$ cat config.mk
export PLATFORM = ihp-sg13g2
export DESIGN_NAME = vlc_code_merger
export DESIGN_NICKNAME = d
export VERILOG_FILES = /design/src/rtl/vlc_code_merger.sv
export SDC_FILE = /design/constraint.sdc
export NUM_CORES = 1
export LEC_CHECK = 0
export BUFFER_PORTS_ARGS = -buffer_cell sg13g2_buf_4
export CORE_ASPECT_RATIO = 1.1
export CORE_MARGIN = 24
export CORE_UTILIZATION = 56
export DETAILED_ROUTE_END_ITERATION = 12
export HOLD_SLACK_MARGIN = 0.03
export PLACE_DENSITY = 0.83
export SLEW_MARGIN = 10
export SYNTH_ARGS = -nofsm -noshare
export SYNTH_HDL_FRONTEND = slang
export SYNTH_SLANG_ARGS = --single-unit
$ cat constraint.sdc
create_clock -name clock -period 2.35 [get_ports clock]
set_clock_uncertainty 0.05 [all_clocks]
set_input_delay 0.1175 -clock clock [delete_from_list [all_inputs] [get_ports clock]]
set_output_delay 0.1175 -clock clock [all_outputs]
set_load 0.01 [all_outputs]
$ cat src/rtl/vlc_code_merger.sv
// vlc_code_merger: concatenates up to NUM_CH variable-length codes per cycle into one
// (val, size_of_bit) word and buffers it, with a flush marker, in a DEPTH-entry FIFO.
module vlc_code_merger #(
    parameter int unsigned NUM_CH = 2,
    parameter int unsigned CODE_W = 32,
    parameter int unsigned OUT_W  = 64,
    parameter int unsigned DEPTH  = 4
) (
    input  logic                      clock,
    input  logic                      reset_n,
    input  logic [NUM_CH-1:0]         enable,
    input  logic [NUM_CH*32-1:0]      LENGTH,
    input  logic [NUM_CH*CODE_W-1:0]  SUM,
    input  logic                      flush,
    output logic                      in_ready,
    input  logic                      out_ready,
    output logic                      output_enable,
    output logic [OUT_W-1:0]          val,
    output logic [OUT_W-1:0]          size_of_bit,
    output logic                      flush_bit,
    output logic [$clog2(DEPTH):0]    level,
    output logic                      overflow,
    output logic                      length_err
);

    localparam int unsigned PTR_W = $clog2(DEPTH);
    localparam int unsigned LVL_W = PTR_W + 1;
    localparam logic [31:0] CODE_W_LEN = 32'(CODE_W);
    localparam logic [LVL_W-1:0] FULL_LEVEL = LVL_W'(DEPTH);

    logic [31:0]       eff_len [NUM_CH];
    logic              len_bad;
    logic              beat;
    logic [OUT_W-1:0]  acc;
    logic [OUT_W-1:0]  tot;
    logic              write_en;
    logic              pop;

    logic [OUT_W-1:0]  mem_val  [DEPTH];
    logic [OUT_W-1:0]  mem_size [DEPTH];
    logic [DEPTH-1:0]  mem_flush;
    logic [PTR_W-1:0]  wr_ptr;
    logic [PTR_W-1:0]  rd_ptr;

    // Per-channel length clamp; disabled channels contribute nothing.
    always_comb begin
        len_bad = 1'b0;
        for (int i = 0; i < NUM_CH; i++) begin
            eff_len[i] = 32'd0;
            if (enable[i]) begin
                if (LENGTH[i*32 +: 32] > CODE_W_LEN) begin
                    eff_len[i] = CODE_W_LEN;
                    len_bad    = 1'b1;
                end else begin
                    eff_len[i] = LENGTH[i*32 +: 32];
                end
            end
        end
    end

    // Merge codes in channel order; channel 0 ends up most significant.
    always_comb begin
        acc = '0;
        tot = '0;
        for (int i = 0; i < NUM_CH; i++) begin
            // Shifting all-ones by the full width yields zero, so the mask covers eff_len = OUT_W.
            acc = (acc << eff_len[i])
                | (OUT_W'(SUM[i*CODE_W +: CODE_W]) & ~({OUT_W{1'b1}} << eff_len[i]));
            tot = tot + OUT_W'(eff_len[i]);
        end
    end

    // Handshake decode; in_ready looks only at level so a full FIFO rejects even while popping.
    always_comb begin
        beat          = (|enable) | flush;
        in_ready      = (level != FULL_LEVEL);
        output_enable = (level != '0);
        write_en      = beat & in_ready;
        pop           = output_enable & out_ready;
    end

    // Head entry presented downstream; zeros while empty.
    always_comb begin
        val         = '0;
        size_of_bit = '0;
        flush_bit   = 1'b0;
        if (output_enable) begin
            val         = mem_val[rd_ptr];
            size_of_bit = mem_size[rd_ptr];
            flush_bit   = mem_flush[rd_ptr];
        end
    end

    // FIFO storage; contents need no reset because level gates every read.
    always_ff @(posedge clock) begin
        if (write_en) begin
            mem_val[wr_ptr]   <= acc;
            mem_size[wr_ptr]  <= tot;
            mem_flush[wr_ptr] <= flush;
        end
    end

    // Pointers, occupancy and sticky error flags.
    always_ff @(posedge clock or negedge reset_n) begin
        if (!reset_n) begin
            wr_ptr     <= '0;
            rd_ptr     <= '0;
            level      <= '0;
            overflow   <= 1'b0;
            length_err <= 1'b0;
        end else begin
            if (write_en) begin
                wr_ptr <= wr_ptr + 1'b1;
            end
            if (pop) begin
                rd_ptr <= rd_ptr + 1'b1;
            end
            unique case ({write_en, pop})
                2'b10:   level <= level + 1'b1;
                2'b01:   level <= level - 1'b1;
                default: level <= level;
            endcase
            overflow   <= overflow | (beat & ~in_ready);
            length_err <= length_err | len_bad;
        end
    end

endmodule

$ cat ihp-sg13g2_excerpts/config.mk
# From ihp-sg13g2/config.mk (excerpt)
# A value set with ?= is a default, which the design's own settings replace.
export DONT_USE_CELLS += \
sg13g2_lgcp_1 \
sg13g2_sighold \
sg13g2_slgcp_1 \
sg13g2_dfrbp_2
export IO_PLACER_V ?= Metal2
export IO_PLACER_H ?= Metal3
export CORE_MARGIN ?= 17.5
export PLACE_DENSITY ?= 0.65
export MIN_ROUTING_LAYER    ?= Metal2
export MAX_ROUTING_LAYER    ?= Metal5
$ cat ihp-sg13g2_excerpts/tech.lef
# From ihp-sg13g2/lef/sg13g2_tech.lef (excerpt)
LAYER Metal1
  TYPE ROUTING ;
  DIRECTION HORIZONTAL ;
  PITCH 0.42 ;
  WIDTH 0.16 ;
END Metal1
LAYER Metal2
  TYPE ROUTING ;
  DIRECTION VERTICAL ;
  PITCH 0.48 ;
  WIDTH 0.20 ;
END Metal2
LAYER Metal3
  TYPE ROUTING ;
  DIRECTION HORIZONTAL ;
  PITCH 0.42 ;
  WIDTH 0.20 ;
END Metal3
LAYER Metal4
  TYPE ROUTING ;
  DIRECTION VERTICAL ;
  PITCH 0.48 ;
  WIDTH 0.20 ;
END Metal4
LAYER Metal5
  TYPE ROUTING ;
  DIRECTION HORIZONTAL ;
  PITCH 0.42 ;
  WIDTH 0.20 ;
END Metal5
# From ihp-sg13g2/lef/sg13g2_stdcell.lef (excerpt)
SITE CoreSite
  CLASS CORE ;
  SIZE 0.48 BY 3.78 ;
END CoreSite
$ cat ihp-sg13g2_excerpts/setRC.tcl
# From ihp-sg13g2/setRC.tcl (excerpt)
# Resistance in kohm and capacitance in pF, per um of wire. Final timing uses extracted values instead.
set_layer_rc -layer Metal2 -resistance 2.53519E-03 -capacitance 1.69121E-04
set_layer_rc -layer Metal3 -resistance 1.54329E-03 -capacitance 1.82832E-04
set_layer_rc -layer Metal4 -resistance 6.31424E-04 -capacitance 1.66454E-04
set_layer_rc -layer Metal5 -resistance 6.84051E-04 -capacitance 8.57431E-05
set_wire_rc -signal -resistance 2.07259E-03 -capacitance 1.73072E-04
set_wire_rc -clock -resistance 2.48603E-03 -capacitance 1.44812E-04
$ cat ihp-sg13g2_excerpts/cells.lib
/* Excerpt of the cell library that the flow read, with its values unchanged. Cells: for some kinds
   of gate, the type with the most instances after synthesis (run 1). Some cells of the worst setup
   path after layout (run 1) are included. Some of that path's arcs have their delay table, in full.
   Everything else is left out. */
/* ihp-sg13g2/lib/sg13g2_stdcell_typ_1p20V_25C.lib */
library (sg13g2_stdcell_typ_1p20V_25C) {
  delay_model : table_lookup;
  capacitive_load_unit (1,pf);
  leakage_power_unit : "1pW";
  time_unit : "1ns";
  voltage_unit : "1V";
  input_threshold_pct_fall : 50;
  input_threshold_pct_rise : 50;
  nom_temperature : 25;
  nom_voltage : 1.2;
  output_threshold_pct_fall : 50;
  output_threshold_pct_rise : 50;
  slew_lower_threshold_pct_fall : 20;
  slew_lower_threshold_pct_rise : 20;
  slew_upper_threshold_pct_fall : 80;
  slew_upper_threshold_pct_rise : 80;
  operating_conditions (sg13g2_stdcell_typ_1p20V_25C) {
    process : 1;
    temperature : 25;
    voltage : 1.2;
  }
  lu_table_template (TIMING_DELAY_7x7ds1) {
    variable_1 : input_net_transition;
    variable_2 : total_output_net_capacitance;
  }
  cell (sg13g2_buf_1) {
    area : 7.2576;
    cell_leakage_power : 110.317;
    pin (X) {
      direction : "output";
      function : "A";
      max_capacitance : 0.3;
    }
    pin (A) {
      direction : "input";
      capacitance : 0.00226339;
      rise_capacitance : 0.00229273;
      fall_capacitance : 0.00223405;
    }
  }
  cell (sg13g2_buf_4) {
    area : 14.5152;
    pin (X) {
      direction : "output";
      function : "A";
      max_capacitance : 1.2;
      timing () {
        related_pin : "A";
        timing_sense : positive_unate;
        timing_type : combinational;
        cell_fall (TIMING_DELAY_7x7ds1) {
          index_1 ("0.0186, 0.0966, 0.174, 0.3294, 0.6408, 1.263, 2.5074");
          index_2 ("0.001, 0.0936, 0.156, 0.2592, 0.432, 0.72, 1.2");
          values ( \
            "0.0624446, 0.126646, 0.162059, 0.219971, 0.3164, 0.47678, 0.744084", \
            "0.0998451, 0.165055, 0.200625, 0.258456, 0.354944, 0.515315, 0.782426", \
            "0.124525, 0.191821, 0.227359, 0.285247, 0.381483, 0.541902, 0.809068", \
            "0.159644, 0.231784, 0.267445, 0.325087, 0.421314, 0.581694, 0.848629", \
            "0.206049, 0.287523, 0.324136, 0.381138, 0.476863, 0.636349, 0.903047", \
            "0.260422, 0.356317, 0.393672, 0.451581, 0.546171, 0.704788, 0.970741", \
            "0.316414, 0.433542, 0.476436, 0.536923, 0.632485, 0.792146, 1.05667" \
          );
        }
      }
    }
    pin (A) {
      direction : "input";
      capacitance : 0.00370215;
      rise_capacitance : 0.0038592;
      fall_capacitance : 0.00354511;
    }
  }
  cell (sg13g2_dfrbpq_1) {
    area : 48.9888;
    cell_leakage_power : 510.516;
    pin (Q) {
      direction : "output";
      function : "IQ";
      max_capacitance : 0.3;
    }
    pin (CLK) {
      direction : "input";
      capacitance : 0.00276968;
      rise_capacitance : 0.00296935;
      fall_capacitance : 0.00253673;
    }
    pin (D) {
      direction : "input";
      capacitance : 0.00141962;
      rise_capacitance : 0.00140953;
      fall_capacitance : 0.00142972;
    }
    pin (RESET_B) {
      direction : "input";
      capacitance : 0.00508666;
      rise_capacitance : 0.00509659;
      fall_capacitance : 0.00507838;
    }
    ff (IQ,IQN) {
      clear : "RESET_B'";
      clocked_on : "CLK";
      next_state : "D";
    }
  }
  cell (sg13g2_mux2_1) {
    area : 18.144;
    cell_leakage_power : 246.339;
    pin (X) {
      direction : "output";
      function : "(!S*A0)+(S*A1)";
      max_capacitance : 0.3;
    }
    pin (A0) {
      direction : "input";
      capacitance : 0.00278055;
      rise_capacitance : 0.00282301;
      fall_capacitance : 0.00273808;
    }
    pin (A1) {
      direction : "input";
      capacitance : 0.00288461;
      rise_capacitance : 0.0029269;
      fall_capacitance : 0.00284232;
    }
    pin (S) {
      direction : "input";
      capacitance : 0.00505031;
      rise_capacitance : 0.00509659;
      fall_capacitance : 0.00500403;
    }
  }
  cell (sg13g2_nor3_1) {
    area : 9.072;
    pin (Y) {
      direction : "output";
      function : "!(A+B+C)";
      max_capacitance : 0.3;
      timing () {
        related_pin : "C";
        timing_sense : negative_unate;
        timing_type : combinational;
        cell_rise (TIMING_DELAY_7x7ds1) {
          index_1 ("0.0186, 0.0966, 0.174, 0.3294, 0.6408, 1.263, 2.5074");
          index_2 ("0.001, 0.0234, 0.039, 0.0648, 0.108, 0.18, 0.3");
          values ( \
            "0.05497, 0.255903, 0.392517, 0.618077, 0.995398, 1.62475, 2.67217", \
            "0.079928, 0.28532, 0.42247, 0.648649, 1.02742, 1.6559, 2.70405", \
            "0.0963977, 0.315647, 0.452484, 0.678887, 1.0568, 1.68655, 2.73439", \
            "0.11943, 0.375461, 0.516709, 0.74326, 1.12112, 1.75048, 2.79877", \
            "0.152682, 0.473243, 0.633798, 0.873176, 1.25466, 1.88333, 2.93113", \
            "0.200094, 0.611651, 0.809913, 1.09075, 1.50509, 2.14683, 3.19143", \
            "0.268871, 0.802406, 1.05985, 1.41127, 1.91209, 2.6306, 3.7215" \
          );
        }
      }
    }
    pin (A) {
      direction : "input";
      capacitance : 0.00301098;
      rise_capacitance : 0.00297013;
      fall_capacitance : 0.00305182;
    }
    pin (B) {
      direction : "input";
      capacitance : 0.00302226;
      rise_capacitance : 0.00301265;
      fall_capacitance : 0.00303188;
    }
    pin (C) {
      direction : "input";
      capacitance : 0.00289876;
      rise_capacitance : 0.00297618;
      fall_capacitance : 0.00282134;
    }
  }
}
Yosys cells after proc, flatten, opt, wreduce, memory -nomap -nowiden
Memories as Yosys holds them, arrays and structs flattened.
Index checks and enable logic that the tools add are counted.

storage, ports and cells
  flip-flop bits (word level) = 13
  memory bits (writable) = 388
  input port bits = 134
  output and inout bits = 136
  logic and storage cells = 61
  memories = 2

memory list
  memory    depth  bits a word  rd ports  clocked after memory_dff  wr ports  line  source
  mem_val   4      64           1         0                         1         39    logic [OUT_W-1:0] mem_val [DEPTH];
  mem_size  4      33           1         0                         1         40    logic [OUT_W-1:0] mem_size [DEPTH];

cells by class
  $add $sub $neg = 5
  $lt $le $gt $ge = 5
  equal/unequal tests = 3
  shift-type cells = 4
  mux-type cells = 19
  bitwise gates (word level) = 13
  reduce and logical (&&, ||, !) cells = 4

operator list
  operator                  number
  $and A32 B64 Y64          2
  $mux W32                  4
  $mux W64                  2
  $not A64 Y64              2
  $or A64 B64 Y64           2
  $shl A64 B32 Y64 const A  2
  $gt A32 B6 Y1 const B     2
  $shl A1 B32 Y64 const A   1
  $shl A64 B32 Y64          1
  $add A32 B32 Y33          1
  $mux W1                   9
  $lt A2 B3 Y1 const B      2
  $pmux W3 S2               1
  $add A2 B1 Y2 const B     2
  $bwmux W4                 1
  $add A3 B1 Y3 const B     1
  $and A1 B1 Y1             3
  $ne A3 B3 Y1 const B      1
  $or A1 B1 Y1              3
  $reduce_bool A3 Y1        1
  $sub A3 B1 Y3 const B     1
  $bmux W1 S2               1
  $demux W1 S2              1
  $eq A2 B1 Y1 const B      1
  6 further kinds           6

Logic depth before layout (Yosys ltp)
Gate-level depths: netlist (run 1).

  word-level depth = 9
  gate-level depth with buffers = 16
  mapped depth without buffers = 9

Worst setup path before layout (run 1)
OpenSTA, ideal clock, no wires.

  path type = in2reg
  start = input port LENGTH[63]
  end = memory mem_val[0][32]
  setup time = 0.118 ns
  arrival = 1.842 ns
  required time = 2.182 ns
  slack = 0.340 ns
  cell stages on the path = 15
  path buffers = 6
  path through = or4_1 > buf_4 > buf_16 > nor4_2 > nand3_1 > buf_4 > buf_16 > mux2_1 > nand2_1 > mux4_1 > buf_2 > a22oi_1 > and3_1 > buf_1 > mux2_1

between the ends
  longest elaborated chain between the ends = 7
  elaborated cells on any way between the ends = 8
  those cells by class = 1 x order compare; 2 x shift; 2 x mux; 3 x bitwise

RTL lines
  element              line  source
  from (decl)          12    input logic [NUM_CH*32-1:0] LENGTH,
  $gt A32 B6 Y1        51    if (LENGTH[i*32 +: 32] > CODE_W_LEN) begin
  $mux W32 (*)         51
  $mux W32 (*)         50    if (enable[i]) begin
  $shl A64 B32 Y64     68    | (OUT_W'(SUM[i*CODE_W +: CODE_W]) & ~({OUT_W{1'b1}} << eff_len[i]));
  $not A64 Y64         68
  $and A32 B64 Y64     68
  $or A64 B64 Y64 (*)  68
  to (decl)            39

Mark *: on every way between the ends. The rest lies on a longest branch, timed or not.

Final worst setup path (run 1)
  start = input port LENGTH[40]
  end = memory mem_val[2][28]

Same word-level chain as after synthesis.

Cells and area after synthesis (run 1), for the excerpt's cell types
cells by type
  cell              number  area (µm²)
  dfrbpq_1          297     14,549.7
  mux2_1            243     4,409.0
  buf_1             240     1,741.8
  nor3_1            73      662.3
  buf_4             42      609.6
  other types (35)  1,264   14,492.4
  total             2,159   36,464.8

Cell delays on the worst setup path of the routed design (run 1)
With extracted wires. A load is pins plus wire; the timer also models wire resistance, so a delay can differ from the table's value at that load.

start of the path
  path type = in2reg
  input arrival = 0.1175 ns

arcs
  cell      pins     transitions   input wire delay (ns)  input transition (ns)  fanout  load capacitance (pF)  cell delay (ns)  arrival at the output (ns)
  buf_4     A to X   fall to fall  0.0001                 0.0002                 1       0.0034                 0.0553           0.1730
  or4_1     A to X   fall to fall  0.0000                 0.0175                 3       0.0134                 0.2338           0.4068
  buf_2     A to X   fall to fall  0.0002                 0.0747                 6       0.0275                 0.1231           0.5301
  or4_1     B to X   fall to fall  0.0003                 0.0548                 3       0.0137                 0.2428           0.7732
  buf_1     A to X   fall to fall  0.0002                 0.0760                 4       0.0171                 0.1172           0.8906
  nor3_1    C to Y   fall to rise  0.0002                 0.0620                 2       0.0087                 0.1391           1.0298
  buf_2     A to X   rise to rise  0.0000                 0.1459                 6       0.0356                 0.1630           1.1930
  buf_8     A to X   rise to rise  0.0007                 0.0837                 8       0.0492                 0.1058           1.2995
  nand2_1   B to Y   rise to fall  0.0016                 0.0390                 5       0.0505                 0.2479           1.5491
  a221oi_1  C1 to Y  fall to rise  0.0004                 0.3111                 2       0.0153                 0.2697           1.8191
  nor3_1    C to Y   rise to fall  0.0002                 0.2488                 1       0.0072                 0.0981           1.9175
  a221oi_1  B1 to Y  fall to rise  0.0001                 0.0695                 1       0.0136                 0.2266           2.1442
  buf_4     A to X   rise to rise  0.0003                 0.2310                 4       0.0201                 0.1749           2.3193
  o21ai_1   A1 to Y  rise to fall  0.0003                 0.0456                 1       0.0043                 0.0701           2.3897

at the end point
  arrival = 2.3898 ns
  required time = 2.4891 ns
  slack = 0.0993 ns

==> results of run 1 <==
per-stage QoR:
| stage | instance area, µm² | util, % | power, mW | hold slack [ns] | worst slack [ns] |
|---|---|---|---|---|---|
| after floorplan | 39000 | - | 15.5 | 0.165 | 0.340 |
| after global placement | 42800 | 66.6 | 18.1 | 0.221 | -0.0979 |
| after detailed placement | 42800 | 66.6 | 18.4 | 0.229 | -0.178 |
| after CTS | 44900 | 69.9 | 22.8 | 0.0787 | 0.163 |
| after global routing | 44900 | 69.9 | 23.7 | 0.0878 | 0.0509 |
| final | 44900 | 69.9 | 22.8 | 0.108 | 0.0993 |
how the worst max path moves through the flow:
| stage | from | end | slack (ns) |
|---|---|---|---|
| global placement | LENGTH[58] | mem_val[0][31]$_DFFE_PP_ | -0.1 |
| finish | LENGTH[40] | mem_val[2][28]$_DFFE_PP_ | 0.1 |
| CTS | LENGTH[58] | mem_val[0][39]$_DFFE_PP_ | 0.16 |
| detailed placement | LENGTH[58] | mem_val[0][31]$_DFFE_PP_ | -0.18 |
| floorplan | LENGTH[63] | mem_val[0][32]$_DFFE_PP_ | 0.34 |
| global route | LENGTH[58] | mem_val[0][39]$_DFFE_PP_ | 0.05 |
power by group:
group / internal [mW] / total (mW) / switching (mW)
logic: 4.70 / 8.00 / 3.30
registers: 9.69 / 10.5 / 0.827
clock network: 2.81 / 4.32 / 1.51
cell usage in the layout, fill, tap and decap left out, types with 12 or more instances in the layout:
cell	synthesis	final
a21o_1	38	38
a21oi_1	75	75
a221oi_1	52	52
a22oi_1	75	75
and2_1	36	36
buf_1	240	328
buf_16	2	41
buf_2	87	83
buf_4	42	255
buf_8	7	25
dfrbpq_1	297	297
inv_1	38	39
mux2_1	243	243
mux4_1	80	80
nand2_1	173	173
nand2b_1	25	25
nand3_1	72	72
nand4_1	31	31
nor2_1	95	94
nor2b_1	85	85
nor3_1	73	73
nor4_1	42	42
o21ai_1	150	150
or4_1	19	19
tiehi	1	288
tielo	1	57
xnor2_1	12	12
what timing repair did:
| item | in CTS | in global routing |
|---|---|---|
| endpoints found under the hold margin | 16 | 0 |
| hold buffers | 4 | 0 |
| setup buffers | 0 | 0 |
| endpoints found under the setup margin | 0 | 3 |
| gates resized for setup | 0 | 2 |
routing by layer:
metal	vias up	GRT usage [%]	routed length (µm)
Metal3	1400	22.5	44600
Metal2	9066	32.4	44400
Metal4	126	2.34	10600
Metal5	-	0.336	1500
Metal1	9031	-	-
area by class of cell:
cell class                      count  area [µm²]
Clock buffer                       50        2070
Multi-Input combinational cell   1444       18300
Inverter                           38         207
Sequential cell                   297       14500
Clock inverter                      1        5.44
Fill cell                        2876       19300
Timing Repair Buffer              686        7280
Tie cell                          345        2500
flip-flops by register name (all words and copies together) (netlist names):
name / flops
level: 3
mem_size: 28
rd_ptr: 2
mem_val: 256
length_err: 1
overflow: 1
wr_ptr: 2
mem_flush: 4
kinds of logic (layout without fill, tap and decap cells):
family,count (synthesis),after routing
xor+xnor,14,14
compound gates,393,393
other cells,2,345
flops,297,297
simple gates,714,714
mux,323,323
buf+inv,416,775
tightest hold or removal path, stage by stage:
cell      delay (ns)
buf_4           0.07
buf_1           0.12
o21ai_1         0.06
nand3b_1        0.07
==> summary.txt, run 1 <==
Outcome
  • Run status: finished, final reports clean

Min path
  • Worst Hold Path Cells: 4
  • HP Start: enable[1]
  • Hold EP: length_err$_DFF_PN0_
  • Hold Crit Class: in2reg

GRT
  • Largest net degree at the start of global routing: 9
  • Vias in the first global route: a little under 20000
  • First-pass GRT wire length: 149000 µm
  • Initial antenna violation count: 0
  • Total grt overflow: 0
  • Tot GR Track Use: 14.1%

STA
  • Max-fanout violation count: 0
  • Max Freq: 444 MHz
  • Max-slew violation count: 0
  • Final Hold Viols: 0
  • Setup violations, final: 0
  • Final Critical Period: about 2.3 ns
  • Final period util: between 90% and 100%
  • Rel. slew slack: 80.6%
  • Total negative slack: 0 ns
  • Worst-margin pin slew: 0.485 ns
  • Unrepaired setup endpoints after global routing: false

Synthesis
  • Area share of the largest cell type after synthesis: 39.9%
  • Yosys warnings: 1
  • Post-synthesis simple-gate area fraction: 17.8%
  • Post-synthesis mux area share: 20.5%
  • Synth area leaders: dfrbpq_1 40%, mux2_1 12%, mux4_1 8.4%, buf_1 4.8%, o21ai_1 3.7%
  • Complex-gate fraction of the synthesized area: 11.3%
  • Xor/xnor share of the synthesized area: less than 1%
  • Synth unique cells: 40
  • Cells after Synth: 2159
  • Predominant post-synthesis flop cell: dfrbpq_1
  • Synth Register Bits: 297
  • Most common cell in the netlist: dfrbpq_1
  • Post-synthesis cell area: 36500 µm²
  • Register area share after synthesis: 39.9%
  • Largest family of logic cells by synthesized area: multiplexers
  • Synth cell count leaders: 297 x dfrbpq_1, 243 x mux2_1, 240 x buf_1
  • Syn avg cell area: 16.9 µm²
  • Largest area contributor in the netlist: dfrbpq_1

Routing
  • Iteration-0 DRC Markers: around 1800
  • DR vias: ~20000
  • Routed WL per cell: 35.3 µm
  • Pre-antenna DRT Iters: 5
  • Vias per std cell: a little under 7
  • DRC: 0
  • Routed WL: ~100000 µm
  • ANT nets after route: 0

Pwr
  • Pwr dens: 509 nW/µm²
  • Pleak: 1540 nW
  • Worst VDD drop: 18.7 mV

Placed design
  • HPWL after DPL: 81000 µm
  • Port buffer count: 212
  • Placed Cells: roughly 2800
  • GPL Wtd Cong: 0.688

Floorplanning
  • TAP cells: 0
  • Die area: 91900 µm²
  • Initial Util: a little under three fifths
  • Floorplan core area: 64300 µm²
  • Die Wd: just under 300 µm
  • Number of cell rows: 70
  • Die Height: 316 µm
  • Ports: 270

Worst setup path
  • Reg-to-reg slack, setup: 0.37 ns
  • CP max stage cell: a221oi_1
  • Crit path kind: in2reg
  • Worst flop-to-flop path startpoint: level[0]$_DFFE_PN0P_
  • Critical Path Source Type: primary input
  • Crit-path cells: buf_4, or4_1, buf_2, or4_1, buf_1, nor3_1, buf_2, buf_8, nand2_1, a221oi_1, nor3_1, a221oi_1, buf_4, o21ai_1
  • CP peak stage delay: 0.27 ns
  • Crit Path Max Fanout: 8
  • Reg2Reg Capture Point: mem_val[2][57]$_DFFE_PP_
  • Worst endpoint required time: 2.49 ns
  • Crit path DAT: between 2 and 2.5 ns
  • Worst path bufs/invs: 6
  • R2R depth: 7
  • Setup crit end kind: register
  • CP delay by family, top: simple AND/OR/NAND/NOR gates
  • Crit. path cell count: 14

Clock network
  • CTS tree: built
  • H-tree depth: 3
  • Clk sink count: ~300
  • Clk slew on worst S/H paths: 0.03 ns
  • Clk buf depth: 3
  • Root Driver: buf_8
  • Skew-Pair Late Insertion Delay: 0.32 ns
  • Num CTS Buffers: 47

Layout
  • Diode count: 0
  • Nets: 2993
  • Non-filler cells, final: 2861
  • Area Overhead vs Synth: 23.2%
  • Share of cells above drive strength 1: 14.9%

Job
  • Max cap viols: 0
(Power assumes the default switching activity.)
==> inputs of run 2 (changes only) <==
- CORE_UTILIZATION: 56 -> 53
- PLACE_DENSITY: 0.83 -> 0.82
- clock period: 2.35 -> 2 ns (I/O delays scaled with it)
==> run 2 against run 1 <==
The run now ends with negative setup slack unresolved. Sequential share of layout area is 2.9 points lower. Setup slack worse by 0.27 ns. Final cell count is 12% higher. Routed wire length is 12% higher. Sequential power is 18% higher. Critical path depth stayed put. Clock power is 17% higher. Utilization is 2.7 points higher. Total power is 19% higher. First-iteration DRC count is 34% higher.
==> summary.txt, run 2 (synthesis gave the netlist of run 1 again) <==
Outcome
  • Failing checks: negative setup slack
  • Run status: finished with violations

Placed design
  • Port buffer count: 212
  • GPL Wtd Cong: 0.674
  • HPWL after DPL: approximately 86000 µm

Layout
  • Most common cell after layout, fill and taps aside: buf_1
  • Top reg by flops: mem_val
  • Share of cells above drive strength 1: 21.5%
  • Area Overhead vs Synth: 35.5%
  • Final Core Density: 72.6%
  • Most frequent cells in the layout: 522 x buf_1, 297 x dfrbpq_1, 288 x tiehi, 283 x buf_4, 239 x mux2_1
  • Diode count: 0
  • Max reg flops: 256
  • Nets: 3348
  • Biggest regs: mem_val x256, mem_size x28, mem_flush x4

Pwr
  • Worst VDD drop: 23.8 mV
  • Power Total: 27.2 mW
  • Combinational share of power: 36.1%
  • Switching Share: roughly a quarter
  • Pleak: 1610 nW
  • Power Internal: 20.4 mW
  • Flop pwr share: 45.4%
  • Pwr dens: around 550 nW/µm²
  • Clock Power Share: between 10% and 20%
  • Psw: 6.84 mW

STA
  • Final period util: 109%
  • Max-slew violation count: 0
  • Final Hold Viols: 0
  • Max Freq: 460 MHz
  • WHS: 0.0823 ns
  • Post-route worst setup slack: -0.175 ns
  • Worst-margin pin slew: 0.434 ns
  • Unrepaired setup endpoints after global routing: true
  • Setup violations, final: 191
  • Rel. slew slack: 82.7%
  • Final Critical Period: 2.18 ns
  • Max-fanout violation count: 0

Floorplanning
  • Ports: 270
  • Die Wd: ~300 µm
  • Die area: 96300 µm²
  • Die Height: 323 µm
  • Floorplan core area: 68100 µm²
  • Number of cell rows: 72
  • Initial Util: 53.6%
  • TAP cells: 0

Routing
  • Iteration-0 DRC Markers: 2440
  • Routed WL per cell: 35.3 µm
  • DRC: 0
  • Pre-antenna DRT Iters: 6
  • ANT nets after route: 0
  • DR vias: 22000
  • Routed WL: 113000 µm
  • Vias per std cell: 6.83

Worst setup path
  • Critical Path Source Type: primary input
  • Worst endpoint required time: 2.15 ns
  • Crit path DAT: 2.32 ns
  • Setup crit end kind: register
  • Crit Path Max Fanout: 5
  • Crit path kind: in2reg

Clock network
  • Root Driver: buf_8
  • H-tree depth: 3
  • CTS tree: built
  • Clk slew on worst S/H paths: 0.03 ns
  • Clk buf depth: 3
  • Skew-Pair Late Insertion Delay: 0.31 ns
  • Clk sink count: 297
  • Num CTS Buffers: 47

GRT
  • Largest net degree at the start of global routing: 9
  • First-pass GRT wire length: 159000 µm
  • Initial antenna violation count: 0
  • Tot GR Track Use: between 10% and 20%
  • Total grt overflow: 0
  • Vias in the first global route: 20800

Job
  • Max cap viols: 0

Min path
  • Hold Crit Class: in2reg
-- run 2: cell types whose count changed in the layout (fill, tap and decap cells not counted), sizes merged --
cell and delta:
buf +355
-- run 2: worst max-delay path, cell delays in order --
cell and delay (ns):
buf_8 0.06, or4_1 0.26, buf_1 0.11, or4_1 0.22, nor3_2 0.21, nand3_1 0.23
buf_1 0.13, buf_1 0.08, nand3_1 0.05, o21ai_1 0.07, or4_1 0.28, o21ai_1 0.24
buf_4 0.18, mux2_1 0.10
-- run 2: routing by layer --
metal,vias to the layer above,routed length (µm),GRT usage (%)
Metal5,-,1700,0.274
Metal4,192,15700,3.01
Metal3,1957,46700,21.8
Metal2,10100,49300,34.0
Metal1,9742,-,-
-- run 2: path summary, 6_finish.rpt --
kind / cells past startpoint / endpoint / slack (ns) / from
setup / recovery: 14 / mem_val[1][26]$_DFFE_PP_ / -0.18 / LENGTH[63]
hold / removal: 3 / length_err$_DFF_PN0_ / 0.08 / enable[0]
setup reg to reg: 7 / mem_val[0][61]$_DFFE_PP_ / 0.15 / level[0]$_DFFE_PN0P_
hold reg to reg: 2 / mem_val[2][50]$_DFFE_PP_ / 0.24 / mem_val[2][50]$_DFFE_PP_
max in group asynchronous: 3 / level[0]$_DFFE_PN0P_ / 1.16 / reset_n
min in group asynchronous: 2 / overflow$_DFF_PN0_ / 0.28 / reset_n
-- run 2: timing repair --
action,CTS,global route
resized for setup,9,176
endpoints found under the hold margin,11,0
setup buffers,17,97
hold buffers,4,0
pin swaps,16,139
setup endpoints to repair,39,258
-- run 2: power groups by stage --
stage | clock network [mW] | registers, mW | logic, mW
finish | 5.06 | 12.4 | 9.82
global route | 5.26 | 12.5 | 10.4
CTS | 5.04 | 12.3 | 9.69
detailed placement | 0 | 12.4 | 9.52
global placement | 0 | 12.2 | 9.24
floorplan | 0 | 11.9 | 6.30
-- run 2: layout make-up --
| class | instances | area, µm² |
|---|---|---|
| repair buffers | 1041 | 11200 |
| tie cells | 345 | 2500 |
| clock buffers | 50 | 2070 |
| inverters | 38 | 207 |
| fillers | 2714 | 18600 |
| flip-flops and latches | 297 | 14500 |
| multi-input cells | 1444 | 18900 |
| clock inverters | 1 | 5.44 |
-- run 2: stage by stage --
stage          TNS [ns]  setup WS, ns  instance area, µm²  std cells
3_5_place_dp     -72.45        -0.447               45300       3053
5_1_grt          -19.91        -0.219               49400       3216
2_1_floorplan         0       0.00752               39000       2502
3_3_place_gp     -63.43        -0.389               45300       3053
4_1_cts         -0.0553       -0.0177               47600       3125
6_report         -12.11        -0.175               49400       3216
==> inputs of run 3 (changes only) <==
- CORE_MARGIN: 24 -> not set
- GPL_TIMING_DRIVEN: not set -> 0
==> run 3 against run 2 <==
Cell area up 0.15%. Worst hold slack worse by 0.0068 ns. The flow finishes with violations (design-rule violations, negative setup slack). Flip-flop and latch count unchanged. Setup slack worse by 0.15 ns. Critical path type unchanged. Register-to-register slack worse by 0.09 ns. Sequential share of layout area about the same. Total power up 0.46%.
==> summary.txt, run 3 (synthesis gave the netlist of run 1 again) <==
Routing
  • ANT nets after route: 0
  • Routed WL per cell: approximately 40 µm
  • Iteration-0 DRC Markers: 3363
  • Vias per std cell: ~7.2
  • Pre-antenna DRT Iters: 13
  • Routed WL: around 120000 µm
  • DR vias: 22300
  • DRC: 64

Worst setup path
  • Crit path kind: in2reg
  • Crit path top cell by count: buf_1
  • Setup crit end kind: register
  • Crit path DAT: ~2.5 ns
  • Crit-path cells: buf_4, buf_1, buf_1, inv_2, nor3_1, buf_2, buf_1, nor2_1, nor2b_1, or4_1, buf_1, nand2_1, nand4_1, buf_2, mux2_1
  • R2R depth: 11
  • CP max stage cell: or4_1
  • Worst endpoint required time: 2.15 ns
  • Critical Path Source Type: primary input
  • CP peak stage delay: 0.30 ns
  • Crit Path Max Fanout: 8

Placed design
  • HPWL after DPL: between 80000 and 90000 µm
  • Setup WS pre-CTS: -1.61 ns
  • Post-Place Cell Area: 42900 µm²
  • GPL Wtd Cong: 0.680
  • Port buffer count: 194

STA
  • Unrepaired setup endpoints after global routing: true
  • Final Critical Period: 2.33 ns
  • Setup violations, final: 235
  • Max-slew violation count: 0
  • Max-fanout violation count: 0
  • Final period util: 116%
  • Max Freq: approximately 430 MHz
  • Final Hold Viols: 0
  • Post-route worst setup slack: -0.329 ns
  • Worst-margin pin slew: 0.632 ns
  • Rel. slew slack: 74.8%

Layout
  • Diode count: 0
  • Max reg flops: around 260
  • Share of cells above drive strength 1: 24.7%
  • Final instance area: 49500 µm²
  • Nets: 3223
  • Area Overhead vs Synth: 35.7%
  • Most common cell after layout, fill and taps aside: buf_1
  • Most frequent cells in the layout: 347 x buf_1, 297 x dfrbpq_1, 288 x tiehi, 282 x buf_4, 240 x mux2_1
  • Top reg by flops: mem_val
  • Biggest regs: mem_val x256, mem_size x28, mem_flush x4

Clock network
  • CTS tree: built
  • Num CTS Buffers: 47
  • Clk sink count: 297
  • Clk slew on worst S/H paths: 0.03 ns
  • H-tree depth: 3
  • Root Driver: buf_8
  • Clk buf depth: 3
  • Skew-Pair Late Insertion Delay: 0.32 ns

Floorplanning
  • Ports: 270
  • Die area: 88400 µm²
  • Die Height: between 300 and 400 µm
  • Number of cell rows: 72
  • Die Wd: 285 µm
  • Floorplan core area: between 60000 and 70000 µm²
  • Initial Util: 53.7%
  • TAP cells: 0

Outcome
  • Run status: finished with violations
  • Failing checks: design-rule violations, negative setup slack

Pwr
  • Worst VDD drop: about 8.6 mV
  • Pwr dens: 553 nW/µm²
  • Pleak: around 1600 nW

GRT
  • Initial antenna violation count: 0
  • Total grt overflow: 0
  • Vias in the first global route: 20700
  • Tot GR Track Use: 16.4%
  • First-pass GRT wire length: 165000 µm
  • Largest net degree at the start of global routing: 9

Min path
  • Hold Crit Class: in2reg
  • Worst Hold Path Cells: 2

Job
  • Max cap viols: 0
-- run 3: worst paths after layout --
check | from | end | slack, ns
worst max-delay path | LENGTH[34] | mem_val[0][46]$_DFFE_PP_ | -0.33
worst min register to register | overflow$_DFF_PN0_ | overflow$_DFF_PN0_ | 0.23
min in group asynchronous | reset_n | wr_ptr[1]$_DFFE_PN0P_ | 0.30
max in group asynchronous | reset_n | wr_ptr[0]$_DFFE_PN0P_ | 1.20
worst max register to register | level[0]$_DFFE_PN0P_ | mem_val[0][45]$_DFFE_PP_ | 0.06
worst min-delay path | flush | mem_flush[0]$_DFFE_PP_ | 0.08
-- run 3: final cells by class --
class | instances | area [µm²]
flip-flops and latches | 297 | 14500
tie cells | 345 | 2500
inverters | 38 | 209
multi-input cells | 1444 | 19000
plain buffers | 351 | 3700
clock inverters | 1 | 5.44
repair buffers | 565 | 7420
clock buffers | 50 | 2070
fillers | 2695 | 18400
-- run 3: what timing repair did --
item                                   in CTS  in global routing
setup buffers                             131                 94
pin swaps                                 110                148
gates resized for setup                   345                205
endpoints found under the hold margin       6                  0
setup endpoints to repair                 332                303
hold buffers                                3                  0
-- run 3: power by group --
part	internal (mW)	switching [mW]
sequential	11.4	0.813
clock	3.30	1.73
combinational	5.75	4.38
-- run 3: layer usage --
layer	wire length (µm)	GRT usage, %	up-vias	share of wire, %
Metal5	3250	0.0938	-	2.6
Metal4	22600	5.50	569	18
Metal3	47800	24.9	2331	39
Metal2	49600	36.8	9971	40
Metal1	-	-	9477	-
-- run 3: stage by stage --
stage,instances,setup TNS (ns),power (mW),utilization (%),hold slack (ns)
after detailed placement,2852,-304.23,21.9,63.2,0.227
after floorplan,2502,0,18.2,-,0.147
after global routing,3091,-43.07,28.4,72.8,0.0574
after CTS,3018,-11.90,27.2,70.2,0.0652
final,3091,-39.35,27.4,72.8,0.0754
after global placement,2696,-101.59,21.2,61.5,0.221
-- run 3: critical path: cells and delay by family --
| family | cells | cell delay (ns) |
|---|---|---|
| AND/OR/NAND/NOR | 6 | 0.97 |
| multiplexers | 1 | 0.13 |
| buffers and inverters | 8 | 1.25 |
